$ cat src/rtl/fsk_pkg.sv
// Shared state encoding and default framing/tone constants for the FSK transmit path.
package fsk_pkg;

  typedef enum logic [1:0] {
    IDLE = 2'd0,
    SYNC = 2'd1,
    DATA = 2'd2
  } fsk_state_e;

  localparam int         DEF_DATA_W     = 12;
  localparam int         DEF_SYNC_W     = 4;
  localparam logic [3:0] DEF_SYNC_PAT   = 4'b0111;
  localparam int         DEF_BIT_CYCLES = 16;
  localparam int         DEF_HALF_MARK  = 2;
  localparam int         DEF_HALF_SPACE = 4;

  function automatic int max2(input int a, input int b);
    return (a > b) ? a : b;
  endfunction

endpackage

$ cat src/rtl/fsk_tone_gen.sv
// Square-wave tone generator: restarts low on every bit start, half-period chosen by the bit value.
module fsk_tone_gen
  import fsk_pkg::*;
#(
  parameter int HALF_MARK  = DEF_HALF_MARK,
  parameter int HALF_SPACE = DEF_HALF_SPACE
) (
  input  logic clk,
  input  logic reset,
  input  logic bit_start,
  input  logic bit_val,
  output logic fsk_out
);

  localparam int            TW       = $clog2(max2(HALF_MARK, HALF_SPACE)) + 1;
  localparam logic [TW-1:0] MARK_TC  = TW'(HALF_MARK - 1);
  localparam logic [TW-1:0] SPACE_TC = TW'(HALF_SPACE - 1);

  logic [TW-1:0] tone_cnt_reg;
  logic          mark_sel_reg;
  logic [TW-1:0] tone_tc;

  assign tone_tc = mark_sel_reg ? MARK_TC : SPACE_TC;

  // bit_start is a request for the coming cycle, so the restart is already visible on its first cycle.
  always_ff @(posedge clk or negedge reset) begin
    if (!reset) begin
      tone_cnt_reg <= '0;
      mark_sel_reg <= 1'b0;
      fsk_out      <= 1'b0;
    end else if (bit_start) begin
      tone_cnt_reg <= '0;
      mark_sel_reg <= bit_val;
      fsk_out      <= 1'b0;
    end else if (tone_cnt_reg == tone_tc) begin
      tone_cnt_reg <= '0;
      fsk_out      <= ~fsk_out;
    end else begin
      tone_cnt_reg <= tone_cnt_reg + TW'(1);
    end
  end

endmodule

$ cat src/rtl/fsk_tx_framer.sv
// One-word buffered framer: prefixes each codeword with a sync pattern and sends it MSB-first as FSK.
module fsk_tx_framer
  import fsk_pkg::*;
#(
  parameter int                DATA_W     = DEF_DATA_W,
  parameter int                SYNC_W     = DEF_SYNC_W,
  parameter logic [SYNC_W-1:0] SYNC_PAT   = SYNC_W'(DEF_SYNC_PAT),
  parameter int                BIT_CYCLES = DEF_BIT_CYCLES,
  parameter int                HALF_MARK  = DEF_HALF_MARK,
  parameter int                HALF_SPACE = DEF_HALF_SPACE
) (
  input  logic              clk,
  input  logic              reset,
  input  logic [DATA_W-1:0] in_data,
  input  logic              in_valid,
  output logic              in_ready,
  output logic              fsk_out,
  output logic              busy,
  output logic              frame_start,
  output logic              frame_done
);

  localparam int            FW      = SYNC_W + DATA_W;
  localparam int            BW      = $clog2(BIT_CYCLES) + 1;
  localparam int            IW      = $clog2(max2(SYNC_W, DATA_W)) + 1;
  localparam logic [BW-1:0] BIT_TC  = BW'(BIT_CYCLES - 1);
  localparam logic [IW-1:0] SYNC_TC = IW'(SYNC_W - 1);
  localparam logic [IW-1:0] DATA_TC = IW'(DATA_W - 1);

  fsk_state_e        state_reg, state_next;
  logic [DATA_W-1:0] buf_reg;
  logic              buf_full_reg;
  logic [FW-1:0]     shreg_reg, shreg_next;
  logic [BW-1:0]     bit_cnt_reg, bit_cnt_next;
  logic [IW-1:0]     bit_idx_reg, bit_idx_next;
  logic              accept;
  logic              load;
  logic              bit_end;
  logic              bit_start;
  logic              bit_val;

  assign in_ready = ~buf_full_reg;
  assign accept   = in_valid & ~buf_full_reg;
  assign bit_end  = (bit_cnt_reg == BIT_TC);

  always_comb begin
    state_next   = state_reg;
    shreg_next   = shreg_reg;
    bit_cnt_next = bit_cnt_reg;
    bit_idx_next = bit_idx_reg;
    load         = 1'b0;
    case (state_reg)
      IDLE: load = buf_full_reg;
      SYNC: begin
        if (bit_end) begin
          shreg_next   = shreg_reg << 1;
          bit_cnt_next = '0;
          if (bit_idx_reg == SYNC_TC) begin
            state_next   = DATA;
            bit_idx_next = '0;
          end else begin
            bit_idx_next = bit_idx_reg + IW'(1);
          end
        end else begin
          bit_cnt_next = bit_cnt_reg + BW'(1);
        end
      end
      DATA: begin
        if (bit_end) begin
          shreg_next   = shreg_reg << 1;
          bit_cnt_next = '0;
          if (bit_idx_reg == DATA_TC) begin
            // A word waiting at frame end goes straight out with no idle gap.
            load         = buf_full_reg;
            state_next   = IDLE;
            bit_idx_next = '0;
          end else begin
            bit_idx_next = bit_idx_reg + IW'(1);
          end
        end else begin
          bit_cnt_next = bit_cnt_reg + BW'(1);
        end
      end
      default: state_next = IDLE;
    endcase
    if (load) begin
      state_next   = SYNC;
      shreg_next   = {SYNC_PAT, buf_reg};
      bit_cnt_next = '0;
      bit_idx_next = '0;
    end
  end

  // Idle requests a restart every cycle, which pins the tone output low.
  assign bit_start = (bit_cnt_next == '0);
  assign bit_val   = (state_next != IDLE) & shreg_next[FW-1];

  always_ff @(posedge clk or negedge reset) begin
    if (!reset) begin
      state_reg    <= IDLE;
      buf_reg      <= '0;
      buf_full_reg <= 1'b0;
      shreg_reg    <= '0;
      bit_cnt_reg  <= '0;
      bit_idx_reg  <= '0;
      busy         <= 1'b0;
      frame_start  <= 1'b0;
      frame_done   <= 1'b0;
    end else begin
      state_reg   <= state_next;
      shreg_reg   <= shreg_next;
      bit_cnt_reg <= bit_cnt_next;
      bit_idx_reg <= bit_idx_next;
      if (accept) begin
        buf_reg      <= in_data;
        buf_full_reg <= 1'b1;
      end else if (load) begin
        buf_full_reg <= 1'b0;
      end
      busy        <= (state_next != IDLE);
      frame_start <= load;
      frame_done  <= (state_next == DATA) && (bit_idx_next == DATA_TC) && (bit_cnt_next == BIT_TC);
    end
  end

  fsk_tone_gen #(
    .HALF_MARK (HALF_MARK),
    .HALF_SPACE(HALF_SPACE)
  ) u_tone (
    .clk      (clk),
    .reset    (reset),
    .bit_start(bit_start),
    .bit_val  (bit_val),
    .fsk_out  (fsk_out)
  );

endmodule

$ cat config.mk
export PLATFORM = ihp-sg13g2
export DESIGN_NAME = fsk_tx_framer
export DESIGN_NICKNAME = d
export VERILOG_FILES = /design/src/rtl/fsk_pkg.sv /design/src/rtl/fsk_tone_gen.sv /design/src/rtl/fsk_tx_framer.sv
export SDC_FILE = /design/constraint.sdc
export NUM_CORES = 1
export LEC_CHECK = 0
export ABC_AREA = 1
export BUFFER_PORTS_ARGS = -buffer_cell sg13g2_buf_2
export CAP_MARGIN = 20
export CELL_PAD_IN_SITES_DETAIL_PLACEMENT = 1
export CELL_PAD_IN_SITES_GLOBAL_PLACEMENT = 1
export CORE_MARGIN = 30
export CORE_UTILIZATION = 47
export DETAILED_ROUTE_END_ITERATION = 8
export PLACE_DENSITY = 0.85
export SLEW_MARGIN = 0
export SYNTH_ARGS = -nofsm -noshare
export SYNTH_HDL_FRONTEND = slang
export SYNTH_SLANG_ARGS = --single-unit
export TNS_END_PERCENT = 30
$ cat constraint.sdc
create_clock -name clk -period 1.6 [get_ports clk]
set_input_delay 0.08 -clock clk [delete_from_list [all_inputs] [get_ports clk]]
set_output_delay 0.08 -clock clk [all_outputs]
set_load 0.01 [all_outputs]
==> impl_metrics.tcl, run 1 <==
set metrics [dict create \
    outcome "finished clean" \
    min_to "buf_reg[0]" \
    synth_area_um2 4110 \
    yosysWarnings 1 \
    p_per_area_nw_per_um2 525 \
    tns_ps 0 \
    regToRegEndpoint "shreg_reg[8]" \
    cp_slowest_cell "dfrbpq_1" \
    fin_crit_ps 1460 \
    rr_worst_depth 9 \
    synth_top_area_share 0.584 \
    initial_utilization 0.486 \
    worst-path-buf-inv 3 \
    htree_levels 3 \
    stdcell_count 286 \
    synth_area_leader_cell "dfrbpq_1" \
    clock_skew_ps 7.83 \
    critPathMaxStageDelay_ps 210 \
    p_leak_nw 233 \
    grt_max_degree 9 \
    post-synth-top-count-cell "dfrbpq_1" \
    worstMarginPinSlew_ps 268 \
    cts_made_buffers 9 \
    maxSlewHeadroom 0.893 \
    post-route-period-util 0.911 \
    die_y_um 154 \
    r2r_start "state_reg[1]" \
    critPathMaxFanout 8 \
    cts_sinks 49 \
    setup_viol 0 \
    max_cap_violations 0 \
    rrSetupSlack_ps 140 \
    port-buffer-count 19 \
    std_cell_rows 24 \
    routed_wl_um 7260 \
    synth_ff_type "dfrbpq_1" \
    min_path_cells 3 \
    dr.pass1.iters 4 \
    grt-ovfl-total 0 \
    path_clk_slew_ps 50 \
    cts_tree "built" \
    synth_area_leaders "dfrbpq_1, mux2_1, o21ai_1" \
    area_growth_pct 11.4 \
    drc_errors 0 \
    vias 1672 \
    track_usage 0.0435 \
    place_area_um2 4390 \
    drive_gt1_frac 0.161 \
    largest_reg_flops 16 \
    dieArea_um2 23600 \
    arrival_ps 1560 \
    final_nets 296 \
    grt_pass1_wl_um 11700 \
    critPathCaptureType "flop" \
    die_w_um 154 \
    ys_top_cells_by_count "dfrbpq_1, inv_1, nand2_1, o21ai_1, nor2_1" \
    cpMostUsedCell "buf_2" \
    critPathTopFamily "simple AND/OR/NAND/NOR gates" \
    syn_inst 234 \
    rsz0062_at_grt "false" \
    ant_nets 0 \
    hold_path_class "in2reg" \
    ys_seq_area_frac 0.584 \
    dpl.hpwl_um 5640 \
    diodes 0 \
    cts_root_buf "buf_4" \
    hp-start "in_data[0]" \
    synth-seq-cells 49 \
    timing.final.ws_setup_ps 142 \
    pre_cts_ws_ps 109 \
    syn-num-nets 249 \
    antenna_found_initial 0 \
    cts_buffer_depth 2 \
    ir_worst_vdd_mv 5.71 \
    crit_type "reg2reg" \
    placedCellCount 268 \
    drt_iter0_drc 108 \
    clock_latency_ps 230 \
    via_per_inst 5.85 \
    core_um2 8450 \
    fmaxAchievable_ghz 0.686 \
    crit_path_start_kind "flop" \
    design_area_um2 4580 \
    crit_chain "xnor2_1 > nor3_2 > nand3_1 > buf_1 > buf_2 > buf_2 > nor3_1 > a21oi_1 > o21ai_1" \
    grt_pass1_vias 1834 \
    crit_required_ps 1700 \
    hold_viol_final 0 \
    wl_per_cell_um 25.4 \
    fillerInstances 577 \
    gp_congestion 0.485 \
    avgSynthCellArea_um2 17.6 \
    yosysUniqueCellTypes 27 \
    tap_cells 0 \
    drv_fanout 0 \
    pin_count 20 \
    hold_buffers 0 \
    drv_slew 0 \
]
[final cells by class]
class | instances | area, um^2 | area share
Sequential cell | 49 | 2400 | 0.524
Multi-Input combinational cell | 148 | 1460 | 0.319
Timing Repair Buffer | 43 | 368 | 0.0805
Clock buffer | 9 | 131 | 0.0285
Clock inverter | 7 | 38.1 | 0.00832
Inverter | 30 | 180 | 0.0392
[where the power goes]
group	internal (mW)	switching [mW]	total (mW)
Sequential	1.76	0.0418	1.81
Combinational	0.0633	0.0407	0.104
Clock	0.221	0.273	0.494
Total	2.05	0.356	2.40
[per-stage QoR]
step / utilization / power (mW) / hold WS [ps]
finish: 0.542 / 2.40 / 31.8
global route: 0.542 / 2.48 / 10.7
CTS: 0.540 / 2.42 / 24.1
detailed placement: 0.520 / 1.93 / 267
global placement: 0.520 / 1.92 / 255
floorplan: - / 1.87 / 177
[kinds of logic after synthesis]
| kind of cell | Yosys count | synth area share |
|---|---|---|
| muxes | 11 | 0.0486 |
| and+or+nand+nor | 90 | 0.193 |
| xor gates and xnor gates | 6 | 0.0212 |
| buffers and inverters | 37 | 0.0605 |
| DFF | 49 | 0.584 |
| AOI/OAI and AO/OA | 41 | 0.0927 |
[how the worst max path moves through the flow]
stage / from / end / slack [ps] / cells past startpoint
3_5_place_dp: state_reg[1] / shreg_reg[7] / 110 / 9
5_1_grt: state_reg[1] / shreg_reg[6] / 0.3 / 9
2_1_floorplan: state_reg[1] / frame_done / 440 / 7
6_report: state_reg[1] / shreg_reg[8] / 140 / 9
3_3_place_gp: state_reg[1] / shreg_reg[5] / 190 / 9
4_1_cts: state_reg[1] / shreg_reg[7] / 70 / 9
[routing by layer]
metal   GRT usage  up-vias  share of wire  routed length [um]
Metal1          -      904              -                   -
Metal2      0.112      753           0.57                4150
Metal3     0.0663       15           0.41                3010
Metal4   0.000953        0          0.013                  98
Metal5          0        -              0                   0
[timing repair]
action                                 in CTS  in global routing
setup endpoints to repair                   0                  6
setup buffers                               0                  2
endpoints found under the hold margin       0                  0
resized for setup                           0                  2
[worst min-delay path, stage by stage]
cell,delay [ps]
buf_2,50
nor2_1,30
a21oi_1,40
[cells in the final DEF, fill, tap and decap left out, types with 5 or more instances in the layout]
cell type | Yosys | routed
a21oi_1 | 17 | 17
buf_1 | 3 | 20
buf_2 | 2 | 22
buf_4 | 2 | 9
dfrbpq_1 | 49 | 49
inv_1 | 27 | 34
mux2_1 | 11 | 11
nand2_1 | 25 | 25
nand3_1 | 8 | 8
nor2_1 | 19 | 19
nor2b_1 | 5 | 5
nor3_1 | 12 | 12
o21ai_1 | 21 | 21
Note: power is estimated with default switching activity, not from simulation.
==> run 2, diff against run 1 <==
Settings changed: CORE_MARGIN 30 to unset, RECOVER_POWER set to 25.
==> run 2 against run 1 <==
Net effect: non-clock buffer count fell by 2; first-iteration DRC count fell by 44%; core utilization fell by 0.37 points; clock skew fell by 0.93 ps; maximum frequency rose by 1.5%; via count fell by 1.1%; critical endpoint is now u_tone.mark_sel_reg; highest routed layer unchanged.
==> impl_metrics.tcl, run 2 (same netlist as run 1, synthesis figures left out) <==
set metrics [dict create \
    outcome "finished clean" \
    crit_required_ps 1710 \
    dr.pass1.iters 4 \
    largest_reg_flops 16 \
    max_cap_violations 0 \
    rsz0062_at_grt "false" \
    critPathMaxStageDelay_ps 220 \
    final_nets 294 \
    pin_count 20 \
    crit_chain "nand2_1 > nor2_1 > nand3_1 > nand2_1 > nand2_2 > buf_1 > buf_1 > o21ai_1 > a21o_1 > nor2b_1 > nand2_1 > nand2_1" \
    grt_pass1_wl_um 11100 \
    setup_viol 0 \
    min_path_cells 3 \
    track_usage 0.0609 \
    cts_buffer_depth 2 \
    wl_per_cell_um 23.5 \
    hold_path_class "in2reg" \
    grt-ovfl-total 0 \
    cpMostUsedCell "nand2_1" \
    hold_buffers 0 \
    cts_made_buffers 9 \
    drv_slew 0 \
    hold_viol_final 0 \
    grt_max_degree 9 \
    crit_type "reg2reg" \
    rr_worst_depth 12 \
    arrival_ps 1550 \
    std_cell_rows 24 \
    dpl.hpwl_um 5200 \
    vias 1654 \
    routed_wl_um 6670 \
    regToRegEndpoint "u_tone.mark_sel_reg" \
    regArea_um2 2400 \
    fin_crit_ps 1440 \
    gp_congestion 0.458 \
    min_to "buf_reg[0]" \
    cts_sinks 49 \
    ir_worst_vdd_mv 4.02 \
    die_y_um 129 \
    grt_pass1_vias 1866 \
    maxSlewHeadroom 0.893 \
    layout_commonest_cell "dfrbpq_1" \
    antenna_found_initial 0 \
    pre_cts_ws_ps 125 \
    clock_latency_ps 230 \
    fillerInstances 566 \
    port-buffer-count 19 \
    cp-startpoint "bit_cnt_reg[1]" \
    mostFrequentLayoutCells "dfrbpq_1, inv_1, nand2_1, buf_1, o21ai_1" \
    dieArea_um2 16500 \
    drv_fanout 0 \
    cp_slowest_cell "dfrbpq_1" \
    crit_path_start_kind "flop" \
    hp-start "in_data[0]" \
    cts_root_buf "buf_4" \
    diodes 0 \
    worstMarginPinSlew_ps 268 \
    p_per_area_nw_per_um2 528 \
    tns_ps 0 \
    critPathMaxFanout 7 \
    htree_levels 3 \
    drt_iter0_drc 61 \
    fmaxAchievable_ghz 0.696 \
    p_leak_nw 236 \
    multiInputGateArea_um2 1460 \
    die_w_um 129 \
    timing.final.ws_setup_ps 163 \
    path_clk_slew_ps 50 \
    clock_skew_ps 6.90 \
    core_um2 8450 \
    tap_cells 0 \
    post-route-period-util 0.898 \
    drive_gt1_frac 0.148 \
    via_per_inst 5.82 \
    critPathCaptureType "flop" \
    ant_nets 0 \
    drc_errors 0 \
    cts_tree "built" \
    initial_utilization 0.486 \
    cts_resized 0 \
    r2r_start "bit_cnt_reg[1]" \
    area_growth_pct 10.6 \
    rrSetupSlack_ps 160 \
]
==> run 2: changes by cell type in the layout (fill, tap and decap cells not counted), sizes merged <==
cell | before | now
buf | 52 | 50
==> run 2: report_power, final <==
| part | switching, mW | internal, mW |
|---|---|---|
| logic | 0.0408 | 0.0628 |
| clock network | 0.275 | 0.221 |
| registers | 0.0369 | 1.76 |
| total | 0.352 | 2.05 |
==> run 2: critical path, delay by kind of cell (launching register included) <==
| family | cells | cell delay (ps) |
|---|---|---|
| buffers and inverters | 2 | 300 |
| AO/OA/AOI/OAI | 2 | 160 |
| AND/OR/NAND/NOR | 8 | 630 |
| flip-flops | 1 | 220 |
==> run 2: cell type report <==
cell class              instances  share of cell area
inverters                      30              0.0395
repair buffers                 41              0.0742
clock inverters                 7             0.00838
clock buffers                   9              0.0287
multi-input cells             148               0.321
flip-flops and latches         49               0.528
==> run 2: timing repair <==
action / CTS / global route
setup endpoints to repair: 0 / 3
setup buffers: 0 / 2
hold endpoints to repair: 0 / 0
==> run 2: layer usage <==
metal,GRT usage,vias up,routed length (um)
Metal1,-,900,-
Metal5,0,-,0
Metal3,0.0980,8,2880
Metal4,0,0,37
Metal2,0.152,746,3760
==> run 2: worst max path at each step <==
stage | endpoint | slack, ps | cells past startpoint
floorplan | frame_done | 440 | 7
global placement | shreg_reg[10] | 180 | 8
detailed placement | shreg_reg[6] | 130 | 8
CTS | shreg_reg[6] | 100 | 8
global route | frame_done | 20 | 13
finish | u_tone.mark_sel_reg | 160 | 12
==> run 2: through the flow <==
stage               instance area (um^2)  hold slack (ps)  cells  power (mW)  utilization
global route                        4550             7.79    284        2.47        0.538
detailed placement                  4370              264    266        1.93        0.517
floorplan                           4110              177    234        1.87            -
finish                              4550             24.4    284        2.40        0.538
CTS                                 4530             14.3    282        2.41        0.537
global placement                    4370              255    266        1.92        0.517
==> run 3, diff against run 2 <==
Settings changed: CORE_UTILIZATION 47 to 48, PLACE_DENSITY 0.85 to 0.87, REMOVE_ABC_BUFFERS set to 1, SYNTH_HIERARCHICAL set to 1.
==> run 3 against run 2 <==
Net effect: die area increased by 0.81%; combinational power is essentially flat; register-to-register slack hardly changed; sequential power barely moved; sequential share of layout area fell by 1.6 points; synthesized area increased by 3.3%; largest power group unchanged.
==> impl_metrics.tcl, run 3 <==
set metrics [dict create \
    critPathMaxStageDelay_ps 230 \
    cts_buffer_depth 2 \
    crit_required_ps 1720 \
    critPathCaptureType "flop" \
    syn_inst 246 \
    die_w_um 129 \
    cp_slowest_cell "dfrbpq_1" \
    p_leak_nw 226 \
    final_nets 311 \
    fin_crit_ps 1430 \
    stdcell_count 301 \
    drive_gt1_frac 0.186 \
    post-route-period-util 0.892 \
    synth_area_leader_cell "dfrbpq_1" \
    grt-ovfl-total 0 \
    outcome "finished clean" \
    critPathTopFamily "simple AND/OR/NAND/NOR gates" \
    routed_wl_um 7300 \
    clock_latency_ps 230 \
    wl_metal3_um 2870 \
    cts_root_buf "buf_4" \
    antenna_found_initial 0 \
    ys_seq_area_frac 0.566 \
    cts_sinks 49 \
    initial_utilization 0.500 \
    maxSlewHeadroom 0.903 \
    dr_wl_metal4_um 171 \
    gp_congestion 0.463 \
    drv_fanout 0 \
    fmaxAchievable_ghz 0.700 \
    top_layer_used "Metal4" \
    htree_levels 3 \
    wl_metal2_um 4260 \
    grt_pass1_wl_um 11700 \
    synth_area_um2 4240 \
    ant_nets 0 \
    clock_skew_ps 4.67 \
    hold_path_class "in2reg" \
    avgSynthCellArea_um2 17.3 \
    critPathMaxFanout 5 \
    synth_area_leaders "dfrbpq_1, mux2_1, inv_1" \
    crit_path_start_kind "flop" \
    tns_ps 0 \
    cts_tree "built" \
    layout_commonest_cell "dfrbpq_1" \
    fillerInstances 581 \
    wl_per_cell_um 24.3 \
    path_clk_slew_ps 50 \
    drv_slew 0 \
    drc_errors 0 \
    dr.pass1.iters 4 \
    post-synth-top-count-cell "dfrbpq_1" \
    hold_viol_final 0 \
    place_area_um2 4480 \
    area_growth_pct 10.5 \
    crit_type "reg2reg" \
    std_cell_rows 24 \
    via_per_inst 5.95 \
    crit_chain "nand2_2 > nor2b_2 > nand3_1 > nor2_1 > nor2_1 > nor2b_2 > nor2_2 > nand2b_1 > nor3_2 > mux2_1" \
    hold_buffers 0 \
    worst-path-buf-inv 0 \
    synth_ff_type "dfrbpq_1" \
    largest_reg_flops 16 \
    p_per_area_nw_per_um2 513 \
    arrival_ps 1550 \
    mostFrequentLayoutCells "dfrbpq_1, inv_1, buf_1, nand2_1, o21ai_1" \
    synth-seq-cells 49 \
    placedCellCount 281 \
    pin_count 20 \
    yosysWarnings 4 \
    port-buffer-count 19 \
    drt_iter0_drc 107 \
    post-route-util 0.552 \
    track_usage 0.0642 \
    cts_made_buffers 9 \
    vias 1790 \
    power_mw 2.41 \
    ys_top_cells_by_count "dfrbpq_1, inv_1, nand2_1, o21ai_1" \
    grt_pass1_vias 1863 \
    synth_top_area_share 0.566 \
    tap_cells 0 \
    core_um2 8490 \
    setup_viol 0 \
    die_y_um 129 \
    dieArea_um2 16600 \
    grt_max_degree 9 \
    worstMarginPinSlew_ps 243 \
    ir_worst_vdd_mv 3.16 \
    diodes 0 \
    design_area_um2 4690 \
    dpl.hpwl_um 5710 \
    yosysUniqueCellTypes 27 \
    max_cap_violations 0 \
]
-- run 3: cell type report --
type | count | area, um^2 | share of cell area
clock inverters | 7 | 38.1 | 0.00813
flip-flops and latches | 49 | 2400 | 0.512
multi-input cells | 153 | 1540 | 0.329
inverters | 38 | 214 | 0.0457
repair buffers | 45 | 361 | 0.0770
clock buffers | 9 | 131 | 0.0279
-- run 3: cells by family after synthesis --
group | count (synthesis) | share of synthesized area
compound gates | 37 | 0.0804
xor+xnor | 4 | 0.0137
buf+inv | 44 | 0.0723
flops | 49 | 0.566
mux | 13 | 0.0556
simple gates | 99 | 0.212
-- run 3: timing repair --
action | in CTS | in global routing
hold endpoints to repair | 0 | 0
resized for setup | 0 | 2
setup buffers | 0 | 4
setup endpoints to repair | 0 | 9
-- run 3: report_power, final --
part,total (mW),switching (mW),internal [mW]
Combinational,0.106,0.0391,0.0666
Clock,0.493,0.272,0.220
Sequential,1.81,0.0375,1.77
-- run 3: metrics by stage --
stage          setup WS (ps)  hold slack (ps)
3_3_place_gp             191              272
5_1_grt               -0.713             16.9
6_report                 172             36.3
2_1_floorplan           22.5              177
3_5_place_dp            74.2              273
4_1_cts                 46.6             27.3
-- run 3: final timing paths --
kind / startpoint / to / slack [ps] / cells past startpoint
min: in_data[1] / buf_reg[1] / 40 / 2
max: bit_idx_reg[0] / u_tone/mark_sel_reg / 170 / 10
max reg2reg: bit_idx_reg[0] / u_tone/mark_sel_reg / 170 / 10
max in group asynchronous: reset / buf_reg[10] / 980 / 3
min reg2reg: shreg_reg[7] / shreg_reg[7] / 310 / 2
min in group asynchronous: reset / buf_reg[8] / 90 / 1
-- run 3: layer usage --
metal / track usage / vias up
Metal1: - / 943
Metal2: 0.176 / 816
Metal3: 0.0906 / 31
Metal4: 0 / 0
Metal5: 0 / -
